**config.mk**
```make
export PLATFORM = asap7
export DESIGN_NAME = rv32_grng_clt_unit_flat
export DESIGN_NICKNAME = d
export VERILOG_FILES = /design/src/rtl/rv32_grng_clt_unit_if.sv /design/src/rtl/rv32_grng_clt_unit.sv /design/src/flat_wrapper.sv
export SDC_FILE = /design/constraint.sdc
export NUM_CORES = 1
export LEC_CHECK = 0
export BUFFER_PORTS_ARGS = -buffer_cell BUFx2_ASAP7_75t_R
export CORE_MARGIN = 3
export CORE_UTILIZATION = 66
export CORNER = TC
export CTS_BUF_LIST = BUFx8_ASAP7_75t_R BUFx16f_ASAP7_75t_R
export CTS_CLUSTER_DIAMETER = 50
export DETAILED_ROUTE_END_ITERATION = 8
export GPL_TIMING_DRIVEN = 0
export PLACE_DENSITY = 0.88
export SYNTH_ARGS = -nofsm -noshare
export SYNTH_HDL_FRONTEND = slang
export SYNTH_SLANG_ARGS = --single-unit
```
**constraint.sdc**
```tcl
# times in ps, capacitances in fF
create_clock -name clk -period 870 [get_ports clk]
set_input_delay 87 -clock clk [delete_from_list [all_inputs] [get_ports clk]]
set_output_delay 87 -clock clk [all_outputs]
set_load 10 [all_outputs]
```
**src/rtl/rv32_grng_clt_unit_if.sv**
```systemverilog
// Request/response bundle for the central-limit Gaussian RNG unit.
// The master side is the requester/consumer; the slave side is the unit itself.
interface rv32_grng_clt_unit_if #(
  parameter int OUT_W = 32
);
  typedef struct packed {
    logic enable;    // request one sample
    logic set_seed;  // reseed all lanes (wins over enable)
  } grng_ctrl_t;

  grng_ctrl_t         ctrl_i;
  logic [31:0]        seed_i;
  logic               out_ready_i;
  logic               out_valid_o;
  logic [OUT_W-1:0]   out_data_o;

  modport master (
    output ctrl_i, seed_i, out_ready_i,
    input  out_valid_o, out_data_o
  );

  modport slave (
    input  ctrl_i, seed_i, out_ready_i,
    output out_valid_o, out_data_o
  );
endinterface

```
**src/rtl/rv32_grng_clt_unit.sv**
```systemverilog
// Gaussian RNG functional unit: sums the top SOURCE_W bits of NUM_SOURCES
// independent 32-bit Galois LFSR lanes and removes the mean, giving a
// zero-mean central-limit approximation of a normal sample.
// Build macro GRNG_PIPE_EN: adds register stage S1 between the adder tree and
// the output register (latency 2 instead of 1, still one sample per cycle).
module rv32_grng_clt_unit #(
  parameter int NUM_SOURCES = 4,
  parameter int SOURCE_W    = 12,
  parameter int OUT_W       = 32
) (
  input  logic                  clk,
  input  logic                  resetn,
  rv32_grng_clt_unit_if.slave   bus
);
  localparam logic [31:0]      GOLDEN = 32'h9E3779B9;
  localparam logic [31:0]      POLY   = 32'h80200003;
  // Mean of the raw slice sum; subtracting it centres the output on zero.
  localparam logic [OUT_W-1:0] BIAS   = OUT_W'(NUM_SOURCES) << (SOURCE_W - 1);

  generate
    if (NUM_SOURCES < 1 || SOURCE_W < 1 || SOURCE_W > 32 ||
        OUT_W < SOURCE_W + $clog2(NUM_SOURCES) + 1) begin : g_bad_params
      $error("rv32_grng_clt_unit: illegal NUM_SOURCES/SOURCE_W/OUT_W combination");
    end
  endgenerate

  // An all-zero Galois LFSR never leaves zero, so zero states are replaced by 1.
  function automatic logic [31:0] nonzero(input logic [31:0] v);
    return (v == 32'h0) ? 32'h1 : v;
  endfunction

  logic [31:0]      lane_q   [NUM_SOURCES];
  logic [31:0]      lane_d   [NUM_SOURCES];
  logic [31:0]      lane_rst [NUM_SOURCES];
  logic [OUT_W-1:0] sample_d;
  logic             out_valid_q, out_valid_d;
  logic [OUT_W-1:0] out_data_q, out_data_d;
  logic             set_seed, advance, accept;

  // The whole datapath moves only when the output register is empty or draining.
  assign set_seed = bus.ctrl_i.set_seed;
  assign advance  = ~out_valid_q | bus.out_ready_i;
  assign accept   = bus.ctrl_i.enable & ~set_seed & advance;

  generate
    for (genvar gi = 0; gi < NUM_SOURCES; gi++) begin : g_lane
      // Per-lane decorrelation constant (golden-ratio multiple of the lane index).
      localparam logic [31:0] LANE_K = 32'(gi) * GOLDEN;
      assign lane_rst[gi] = nonzero(LANE_K ^ 32'h1);
      assign lane_d[gi]   = set_seed ? nonzero(bus.seed_i ^ LANE_K) :
                            accept   ? (lane_q[gi][0] ? ((lane_q[gi] >> 1) ^ POLY)
                                                      : (lane_q[gi] >> 1)) :
                                       lane_q[gi];
    end
  endgenerate

  // Lane state register: reseed, step on accept, otherwise frozen.
  always_ff @(posedge clk or negedge resetn) begin
    if (!resetn) begin
      for (int i = 0; i < NUM_SOURCES; i++) lane_q[i] <= lane_rst[i];
    end else begin
      for (int i = 0; i < NUM_SOURCES; i++) lane_q[i] <= lane_d[i];
    end
  end

  // Adder tree over the pre-step lane slices, then remove the bias.
  always_comb begin
    sample_d = '0;
    for (int i = 0; i < NUM_SOURCES; i++) begin
      sample_d = sample_d + OUT_W'(lane_q[i][31 -: SOURCE_W]);
    end
    sample_d = sample_d - BIAS;
  end

`ifdef GRNG_PIPE_EN
  logic             s1_valid_q, s1_valid_d;
  logic [OUT_W-1:0] s1_data_q, s1_data_d;

  // Two-stage next state: S1 captures the adder result, output takes S1.
  always_comb begin
    s1_valid_d  = s1_valid_q;
    s1_data_d   = s1_data_q;
    out_valid_d = out_valid_q;
    out_data_d  = out_data_q;
    if (set_seed) begin
      s1_valid_d  = 1'b0;
      out_valid_d = 1'b0;
    end else if (advance) begin
      s1_valid_d  = accept;
      if (accept) s1_data_d = sample_d;
      out_valid_d = s1_valid_q;
      if (s1_valid_q) out_data_d = s1_data_q;
    end
  end

  // S1 register.
  always_ff @(posedge clk or negedge resetn) begin
    if (!resetn) begin
      s1_valid_q <= 1'b0;
      s1_data_q  <= '0;
    end else begin
      s1_valid_q <= s1_valid_d;
      s1_data_q  <= s1_data_d;
    end
  end
`else
  // Single stage: an accepted request lands in the output register next cycle.
  always_comb begin
    out_valid_d = out_valid_q;
    out_data_d  = out_data_q;
    if (set_seed) begin
      out_valid_d = 1'b0;
    end else if (advance) begin
      out_valid_d = accept;
      if (accept) out_data_d = sample_d;
    end
  end
`endif

  // Output register; data is held untouched while stalled.
  always_ff @(posedge clk or negedge resetn) begin
    if (!resetn) begin
      out_valid_q <= 1'b0;
      out_data_q  <= '0;
    end else begin
      out_valid_q <= out_valid_d;
      out_data_q  <= out_data_d;
    end
  end

  assign bus.out_valid_o = out_valid_q;
  assign bus.out_data_o  = out_data_q;
endmodule
```
**src/flat_wrapper.sv**
```systemverilog
// flat-port wrapper written by rule: the top's interface ports become plain ports
module rv32_grng_clt_unit_flat 
#(
  parameter int NUM_SOURCES = 4,
  parameter int SOURCE_W    = 12,
  parameter int OUT_W       = 32
)
  (clk, resetn, bus_ctrl_i, bus_seed_i, bus_out_ready_i, bus_out_valid_o, bus_out_data_o);
  rv32_grng_clt_unit_if #(.OUT_W(OUT_W)) bus_i ();
  input  logic clk;
  input  logic resetn;
  input wire logic [$bits(bus_i.ctrl_i)-1:0] bus_ctrl_i;
  input wire logic [$bits(bus_i.seed_i)-1:0] bus_seed_i;
  input wire logic [$bits(bus_i.out_ready_i)-1:0] bus_out_ready_i;
  output wire logic [$bits(bus_i.out_valid_o)-1:0] bus_out_valid_o;
  output wire logic [$bits(bus_i.out_data_o)-1:0] bus_out_data_o;
  assign bus_i.ctrl_i = bus_ctrl_i;
  assign bus_i.seed_i = bus_seed_i;
  assign bus_i.out_ready_i = bus_out_ready_i;
  assign bus_out_valid_o = bus_i.out_valid_o;
  assign bus_out_data_o = bus_i.out_data_o;
  rv32_grng_clt_unit #(.NUM_SOURCES(NUM_SOURCES), .SOURCE_W(SOURCE_W), .OUT_W(OUT_W)) u_core (.clk(clk), .resetn(resetn), .bus(bus_i));
endmodule
```
==> impl_results.md <==
* Final hold vios at 0
* Critical path's top delay family: compound AO/OA/AOI/OAI gates
* Worst setup SP type: register
* Worst reg2reg startpoint: u_core.lane_q[116]$_DFFE_PN0P_
* Area grow syn2layout at 18.0%
* Largest net degree at the start of global routing at 64
* Seq/Total Area, Yosys at 0.447
* Wire length per cell at 2.82 µm
* Tot GR Track Use at 0.0996
* Via/cell ratio at 8.09
* # hold bufs at CTS at 0
* Via Count at 9213
* Slew Limit Fails at 0
* Post-DP Area at 136 µm²
* GP Congestion at 0.647
* Total global routing overflow at 0
* Critical path depth at 14
* N_diodes at 0
* Initial Utilization at 0.679
* Clk_skew at 8.61 ps
* Period utilization at 0.723
* Net count, final at 1080
* Count leader, synth: DFFASRHQNx1
* Mapped cell area at 121 µm²
* Reg2reg end: u_core.bus.out_data_o[12]$_DFFE_PN0P_
* Fmax at 1.59 GHz
* Worst-Margin Slew at 148 ps
* Cell Chain, Critical Path: OA22x2, OA22x2, OA31x2, OA31x2, OA21x2, XNOR2x2, FAx1, MAJx2, OR3x1, OAI22x1, AOI21x1, FAx1, AND3x1, AO21x1
* Max Buffers Root-to-Sink at 2
* RSZ-0062 raised after global routing: false
* CP arrival at 686 ps
* Die Span Y at 19.6 µm
* PnR worst setup slack at 241 ps
* Bufs and invs on worst path at 0
* Die area at 382 µm²
* Crit path largest cell delay at 107 ps
* Cell accounting for the most synthesized area: DFFASRHQNx1
* Initial DRC count at 380
* Final core occ at 0.801
* Status: finished clean
* Leakage at 0.0910 µW
* Peak VDD IR at 2.73 mV
* Min cycle time layout at 629 ps
* Clock transition at the registers of the reported paths at 13 ps
* End point of the critical path: u_core.bus.out_data_o[12]$_DFFE_PN0P_
* # port buffers at 68
* DRC violations left at 0
* Syn_area_per_cell at 0.152 µm²
* CTS buffer count at 17
* R2r setup slk at 241 ps
* Top cells by instance count after synthesis: DFFASRHQNx1 (143), INVx1 (131), BUFx2 (60), AO21x1 (46), OA222x2 (36)
* Max_slew headroom at 0.536
* Asr flop ratio synth at 1.00
* # fillers at 760
* Detail Route Antenna Nets at 0
* CP max-delay cell: FAx1
* CTS tree: built
* Routed WL at 3220 µm
* First-pass GRT wire length at 4760 µm
* Unique masters post-synth at 38
* R2R depth at 14
* Share of cells above drive strength 1 at 0.375
* Core footprint at 179 µm²
* Worst-path fanout max at 5
* Clk sinks at 143
* Setup repair bufs after CTS at 0
* Total power divided by cell area at 6250 nW/µm²
* CP endpoint kind: register
* Worst skew pair latency at 81 ps
* Row count at 49
* Final Cell Area at 143 µm²
* Multi-input combinational cell area at 56.4 µm²
* Prevailing post-synth register cell: DFFASRHQNx1
* Place WS at 249 ps
* Setup Total Neg Slack at 0 ps
* H-tree levels at 4
* Critical Path RT at 927 ps
* Worst min path class: in2async
* Setup CP Type: reg2reg
* CTS resizes at 0
* First-pass DRT Iterations at 4
* I/O Pins at 70
* Post-synth top area share at 0.447
* Synth Register Bits at 143
* Final setup fails at 0
* Number of global-route vias before repair at 8126
* Synth top area cells: DFFASRHQNx1 (45%), OA222x2 (5.2%), INVx1 (4.7%)
* Number of max-cap violations at 0
* Die W at 19.6 µm
* CP startpoint: u_core.lane_q[116]$_DFFE_PN0P_
* Post-DP HPWL at 2380 µm
* FF/Latch Area at 54.2 µm²
* Total number of yosys warnings at 1
* Root buf cell: BUFx8
* Synth Instances at 797
## area by class of cell
class,count,area share
Multi-Input combinational cell,456,0.394
Sequential cell,143,0.379
Tie cell,143,0.0437
Timing Repair Buffer,70,0.0411
Clock buffer,20,0.0407
Inverter,131,0.0400
Buffer,66,0.0346
Tap cell,98,0.0200
Clock inverter,12,0.00733
## metal layers
metal	GRT usage	wire, µm	vias to the layer above
M5	0.0320	138	5
M1	-	-	3081
M2	0.205	858	5005
M6	0	7	0
M7	0	0	-
M3	0.207	1620	1021
M4	0.0406	592	101
## cells in the final DEF (no fill, tap or decap), types with 2 or more instances in the layout
master and instances:
AND2x2 20, AND3x1 16, AND4x1 8, AND5x1 3
AO21x1 46, AO221x1 4, AO222x2 18, AO22x1 10
AOI21x1 17, AOI221x1 2, BUFx16f 16, BUFx2 127
BUFx24 2, BUFx3 5, BUFx8 4, DFFASRHQNx1 143
FAx1 15, INVx1 132, INVx3 3, INVx4 3
INVx5 4, MAJx2 17, NAND2x1 35, NOR2x1 12
OA211x2 33, OA21x2 32, OA222x2 36, OA22x2 3
OA31x2 3, OAI21x1 34, OAI22x1 11, OR2x2 12
OR3x1 7, OR4x1 8, OR5x1 3, TIEHIx1 143
XNOR2x2 22, XOR2x2 24
## power breakdown
part	internal, µW	switching [µW]
Clock	148	93.2
Sequential	201	25.2
Combinational	185	242
## state kept, by name, summed over array words and instances (netlist names)
register	cells
u_core.bus.out_data_o	14
u_core.bus.out_valid_o	1
u_core.lane_q	128
## metrics by stage
| stage | total power (µW) | std cells | hold WS, ps |
|---|---|---|---|
| finish | 895 | 1139 | 15.8 |
| global route | 916 | 1139 | 15.5 |
| CTS | 892 | 1139 | 18.8 |
| detailed placement | 654 | 1107 | 56.0 |
| global placement | 649 | 1105 | 55.3 |
| floorplan | 587 | 939 | 54.4 |
## logic make-up after synthesis
kind of cell	after synthesis	share of synthesized area
AO/OA/AOI/OAI	253	0.266
buffers and inverters	197	0.0881
flip-flops	143	0.447
AND/OR/NAND/NOR	125	0.0941
XOR/XNOR	46	0.0608
adder cells (fa/ha/maj)	32	0.0436
other	1	0.000361
## worst min path at each step
stage | slack (ps) | end
4_1_cts | 19 | u_core.bus.out_data_o[3]$_DFFE_PN0P_
6_report | 16 | u_core.bus.out_data_o[3]$_DFFE_PN0P_
3_3_place_gp | 55 | u_core.lane_q[39]$_DFFE_PN0P_
5_1_grt | 15 | u_core.bus.out_data_o[1]$_DFFE_PN0P_
2_1_floorplan | 54 | u_core.lane_q[107]$_DFFE_PN0P_
3_5_place_dp | 56 | u_core.lane_q[107]$_DFFE_PN0P_
(Power assumes the default switching activity.)
